===== src/rtl/sqrt_pkg.sv =====
// sqrt_pkg: shared types and sizing helpers for the iterative square-root unit.
//   state_t     - controller state encoding (IDLE, CALC)
//   sqrt_h      - root width / iteration count derived from the operand width
//   sqrt_cnt_w  - width of the iteration counter for a given iteration count
// Optional feature macro used by this slice: SQRT_ROUND_EN (see sqrt_iter.sv).
package sqrt_pkg;

    typedef enum logic {
        IDLE = 1'b0,
        CALC = 1'b1
    } state_t;

    function automatic int sqrt_h(input int width);
        return width / 2;
    endfunction

    // Counter holds H-1 down to 0, so $clog2(H) bits are enough.
    function automatic int sqrt_cnt_w(input int h);
        return (h > 1) ? $clog2(h) : 1;
    endfunction

    localparam int SQRT_DEF_WIDTH = 8;
    localparam int SQRT_DEF_CNT_W = $clog2(SQRT_DEF_WIDTH / 2);

endpackage


===== src/rtl/sqrt_step.sv =====
// sqrt_step: one combinational restoring square-root iteration.
// Ports:
//   root_i  [H-1:0] partial root so far
//   rem_i   [H-1:0] partial remainder so far (never exceeds H bits mid-run)
//   bits_i  [1:0]   next two operand bits, MSB first
//   root_o  [H-1:0] partial root with one more result bit appended
//   rem_o   [H:0]   new remainder (full H+1 bits for the final step)
module sqrt_step
    import sqrt_pkg::*;
#(
    parameter int H = 4
) (
    input  logic [H-1:0] root_i,
    input  logic [H-1:0] rem_i,
    input  logic [1:0]   bits_i,
    output logic [H-1:0] root_o,
    output logic [H:0]   rem_o
);

    logic [H+1:0] rem_t;
    logic [H+1:0] trial;
    logic [H+1:0] diff;
    logic         unused_diff_msb;

    assign rem_t = {rem_i, bits_i};
    assign trial = {root_i, 2'b01};
    assign diff  = rem_t - trial;

    // diff is only used when rem_t >= trial; the result then fits in H+1 bits.
    assign unused_diff_msb = diff[H+1];

    always_comb begin
        root_o = {root_i[H-2:0], 1'b0};
        rem_o  = rem_t[H:0];
        if (rem_t >= trial) begin
            root_o = {root_i[H-2:0], 1'b1};
            rem_o  = diff[H:0];
        end
    end

endmodule


===== src/rtl/sqrt_iter.sv =====
// sqrt_iter: iterative unsigned integer square root, one result bit per cycle.
// Computes sqrt = floor(sqrt(n)) and rem = n - sqrt^2 with fixed latency H+1.
// Parameters:
//   WIDTH - operand width, even and >= 4; H = WIDTH/2 is derived.
// Ports:
//   clk    - rising-edge clock
//   reset  - asynchronous active-high reset
//   go     - start request, sampled while idle
//   n      - operand, captured when go is accepted
//   busy   - computation in progress
//   over   - one-cycle completion pulse
//   sqrt   - result root (held until the next completion)
//   rem    - remainder n - floor_root^2 (held until the next completion)
// Optional build macro: SQRT_ROUND_EN - round sqrt to nearest, saturating
// at 2^H-1; rem stays the unrounded floor remainder.
module sqrt_iter
    import sqrt_pkg::*;
#(
    parameter  int WIDTH = 8,
    localparam int H     = sqrt_h(WIDTH)
) (
    input  logic             clk,
    input  logic             reset,
    input  logic             go,
    input  logic [WIDTH-1:0] n,
    output logic             busy,
    output logic             over,
    output logic [H-1:0]     sqrt,
    output logic [H:0]       rem
);

    localparam int CNT_W = sqrt_cnt_w(H);

    if (((WIDTH % 2) != 0) || (WIDTH < 4)) begin : g_bad_width
        $error("sqrt_iter: WIDTH must be even and >= 4");
    end

    // Handshake: go is accepted on a rising edge only while idle (busy=0);
    // busy rises on that edge and stays high for H cycles; over is high for
    // exactly the following cycle with busy low, and sqrt/rem update on that
    // same edge. go while busy is dropped; go during the over cycle starts
    // the next operation immediately.

    state_t           state_q;
    logic [WIDTH-1:0] n_q;
    logic [H-1:0]     root_q;
    logic [H-1:0]     rem_q;
    logic [CNT_W-1:0] cnt_q;
    logic             busy_q;
    logic             over_q;
    logic [H-1:0]     sqrt_q;
    logic [H:0]       rem_out_q;

    logic [H-1:0]     step_root;
    logic [H:0]       step_rem;
    logic [H-1:0]     sqrt_d;

    sqrt_step #(.H(H)) u_step (
        .root_i (root_q),
        .rem_i  (rem_q),
        .bits_i (n_q[WIDTH-1 -: 2]),
        .root_o (step_root),
        .rem_o  (step_rem)
    );

`ifdef SQRT_ROUND_EN
    // rem > root means n is past the midpoint (root+0.5)^2, so round up.
    always_comb begin
        sqrt_d = step_root;
        if (({1'b0, step_root} < step_rem) && (step_root != '1)) begin
            sqrt_d = step_root + H'(1);
        end
    end
`else
    assign sqrt_d = step_root;
`endif

    always_ff @(posedge clk or posedge reset) begin
        if (reset) begin
            state_q   <= IDLE;
            n_q       <= '0;
            root_q    <= '0;
            rem_q     <= '0;
            cnt_q     <= '0;
            busy_q    <= 1'b0;
            over_q    <= 1'b0;
            sqrt_q    <= '0;
            rem_out_q <= '0;
        end else begin
            over_q <= 1'b0;
            case (state_q)
                IDLE: begin
                    if (go) begin
                        state_q <= CALC;
                        n_q     <= n;
                        root_q  <= '0;
                        rem_q   <= '0;
                        cnt_q   <= CNT_W'(H - 1);
                        busy_q  <= 1'b1;
                    end
                end
                CALC: begin
                    n_q    <= {n_q[WIDTH-3:0], 2'b00};
                    root_q <= step_root;
                    // Partial remainders before the last step fit in H bits.
                    rem_q  <= step_rem[H-1:0];
                    cnt_q  <= cnt_q - CNT_W'(1);
                    if (cnt_q == '0) begin
                        state_q   <= IDLE;
                        busy_q    <= 1'b0;
                        over_q    <= 1'b1;
                        sqrt_q    <= sqrt_d;
                        rem_out_q <= step_rem;
                    end
                end
                default: state_q <= IDLE;
            endcase
        end
    end

    assign busy = busy_q;
    assign over = over_q;
    assign sqrt = sqrt_q;
    assign rem  = rem_out_q;

endmodule


===== config.mk =====
export PLATFORM = asap7
export DESIGN_NAME = sqrt_iter
export DESIGN_NICKNAME = d
export VERILOG_FILES = /design/src/rtl/sqrt_pkg.sv /design/src/rtl/sqrt_step.sv /design/src/rtl/sqrt_iter.sv
export SDC_FILE = /design/constraint.sdc
export NUM_CORES = 1
export LEC_CHECK = 0
export ABC_AREA = 1
export BUFFER_PORTS_ARGS = -buffer_cell BUFx2_ASAP7_75t_R
export CORE_MARGIN = 2
export CORE_UTILIZATION = 25
export CORNER = WC
export DETAILED_ROUTE_END_ITERATION = 12
export GPL_ROUTABILITY_DRIVEN = 0
export PLACE_DENSITY_LB_ADDON = 0.08
export REMOVE_ABC_BUFFERS = 1
export SYNTH_ARGS = -nofsm -noshare
export SYNTH_HDL_FRONTEND = slang
export SYNTH_SLANG_ARGS = --single-unit

===== constraint.sdc =====
# times in ps, capacitances in fF
create_clock -name clk -period 326 [get_ports clk]
set_input_delay 16.3 -clock clk [delete_from_list [all_inputs] [get_ports clk]]
set_output_delay 16.3 -clock clk [all_outputs]
set_load 5 [all_outputs]

==> impl_metrics.toml <==
[outcome]
status = "complete, but fails checks"
violations = "negative setup slack"

[cts]
clock_latency_ps = 77
root_buffer = "BUFx2"
cts_max_path_buffers = 2
clk_pin_slew_ps = 46
cts_tree = "built"
cts_buffers = 5
htree_num_levels = 2
clock-sinks = 30

[worst_setup_path]
cp_slowest_stage_delay_ps = 124
cp-start-kind = "flop"
crit_buf_inv = 2
critical_path_peak_fanout = 4
path_cells = "BUFx3 -> AOI22x1 -> AOI21x1 -> OAI21x1 -> BUFx3 -> NAND2x1 -> AOI21x1"
path_delay_family = "flip-flops"
crit_slowest_cell = "DFFASRHQNx1"
cp.required_ps = 373
criticalPathCategory = "flop to flop"
r2r_start = "rem_q[1]"
cp-startpoint = "rem_q[1]"
critPathCaptureType = "flop"
worstPathArrival_ps = 408

[global_routing]
use_m4_pct = 1.46
grt_use_m2_pct = 7.01
m3_usage_pct = 6.48
grt.total_usage_pct = 3.24
grt_pass1_wl_um = 792
grt-ovfl-total = 0
top_usage_layer = "M2"
grt_max_degree = 31
grt_pass1_vias = 1645

[power]
p_leak_uw = 0.278
ir_worst_vdd_mv = 4.51
p_per_area_mw_per_mm2 = 19100

[route]
route.final.wire_length_um = 480
routedWlPerCell_um = 1.48
vias = 1639
drt_iter0_markers = 23
drc = 0
drtPass1Iterations = 2
ant_nets = 0
vias_per_cell = 5.04

[logic_synthesis]
synth_cell_types = 25
synth_area_leaders = "DFFASRHQNx1, AO22x1, NAND2x1, NOR2x1, AOI21x1"
ys_seq_area_share_pct = 47.6
ys_seq_elements = 30
netlist_area_um2 = 23.9
yosysTopAreaCell = "DFFASRHQNx1"
synth_top_area_share_pct = 47.6
yosysWarnings = 1
avgSynthCellArea_um2 = 0.146
syn-instance-count = 163

[sta]
hold_violations = 0
setup_violations = 11
timing.fmax_mhz = 2780
worst_slew_pin_slew_ps = 208
rsz0062_at_grt = "true"
fin_crit_ps = 360
relSlewSlack_pct = 35.0
drv_slew = 0
clock_skew_ps = 8.12
post-route-period-util_pct = 111
setup_ws_ps = -34.3

[layout]
diodes = 0
regArea_um2 = 11.4
multiInputGateArea_um2 = 10.2
fill_cells = 489
drive_gt1_share_pct = 34.5
final_util_pct = 35.2
design.final.nets = 266
fin_cells = 325
area_growth_pct = 34.8

[floorplanning]
die_width_um = 13.8
initial_utilization_pct = 26.1
core.rowCount = 35
dieHeight_um = 13.8
dieArea_um2 = 190
io_pins = 22
core_area_um2 = 91.3

[worst_hold_path]
min_path_type = "primary input to async pin"

[placement]
dp.cells = 303
port_buffers = 21
dp_hpwl_um = 369

[run]
maxCapViolations = 0
==> where the power goes <==
part           switching (uW)  internal, uW  leakage (uW)
sequential               23.3           138        0.0692
combinational             218           172         0.195
clock                    29.9          32.6        0.0132
==> area by class of cell <==
cell class	instances	area share [%]
tie cells	30	4.08
flip-flops and latches	30	35.4
clock buffers	8	2.54
repair buffers	61	15.1
inverters	32	4.99
well taps	70	6.35
multi-input cells	94	31.6
==> flip-flops by register name, summed over array words and instances, names as in the netlist <==
name and count:
root_q 4, state_q 1, busy 1, sqrt 4, n_q 8, cnt_q 2, rem_q 4, over 1
rem 5
==> cell families (layout without fill, tap and decap cells) <==
| logic type | count (synthesis) | in the layout | share of synthesized area (%) |
|---|---|---|---|
| other cells | 1 | 30 | 0.183 |
| simple gates | 43 | 43 | 16.5 |
| compound gates | 44 | 44 | 21.0 |
| flops | 30 | 30 | 47.6 |
| buf+inv | 38 | 101 | 9.59 |
| xor+xnor | 6 | 6 | 4.22 |
| fa+ha+maj | 1 | 1 | 0.855 |
==> final timing paths <==
path,to,slack [ps],cells after the start
min in group clk,n_q[6],14,4
min reg2reg,n_q[3],95,2
max in group asynchronous,sqrt[1],262,3
max reg2reg,rem[4],-34,7
max,rem[4],-34,7
min,cnt_q[0],10,3
==> cell usage after synthesis (all sizes together) <==
| cell | instances |
|---|---|
| OA21 | 2 |
| DFFASRHQN | 30 |
| NOR2 | 17 |
| NAND2 | 20 |
| INV | 32 |
| AOI22 | 1 |
| TIEHI | 1 |
| AO22 | 12 |
| FA | 1 |
| AOI21 | 10 |
| OR3 | 3 |
| AO21 | 10 |
| BUF | 6 |
| OAI21 | 9 |
| XNOR2 | 4 |
| XOR2 | 2 |
| AND2 | 3 |
==> stage by stage <==
stage	hold slack [ps]	worst slack (ps)	setup TNS [ps]	area, um2	total power, uW
after global routing	7.61	-45.6	-398	32.2	646
after detailed placement	53.9	-32.9	-226	30.3	555
final	10.1	-34.3	-255	32.2	614
after global placement	53.8	-34.0	-215	30.3	556
after CTS	10.6	-37.8	-272	32.1	621
after floorplan	27.9	-130	-1866	24.4	451
==> worst reg2reg max path, stage delays in order (launching register included) <==
cell	delay, ps
DFFASRHQNx1	124
BUFx3	45
AOI22x1	29
AOI21x1	25
OAI21x1	37
BUFx3	40
NAND2x1	15
AOI21x1	17
==> cells in the final DEF (no fill, tap or decap) <==
cell type / n
NOR2x1: 17
FAx1: 1
XNOR2x1: 2
BUFx8: 1
DFFASRHQNx1: 30
INVx2: 7
NAND2x2: 3
INVx8: 1
OA21x2: 2
BUFx3: 8
XNOR2x2: 2
AO21x1: 10
BUFx2: 55
NAND2x1: 17
AOI22x1: 1
AND2x2: 3
AOI21x1: 10
TIEHIx1: 30
AO22x1: 12
XOR2x2: 1
OR3x1: 3
BUFx6f: 4
XOR2x1: 1
BUFx10: 1
INVx1: 24
OAI21x1: 9
==> timing repair <==
item | CTS | global route
pin swaps | 7 | 5
cloned | 0 | 0
hold buffers | 13 | 0
endpoints found under the hold margin | 40 | 0
setup buffers | 0 | 1
setup endpoints to repair | 11 | 11
resized for setup | 1 | 0
==> per-layer routing <==
metal	share of wire, %	routed length (um)	vias up
M3	49	236	61
M2	43	205	913
M6	0	0	0
M5	1.7	8	0
M4	6.3	30	11
M7	0	0	-
M1	-	-	654
Note: power is estimated with default switching activity, not from simulation.
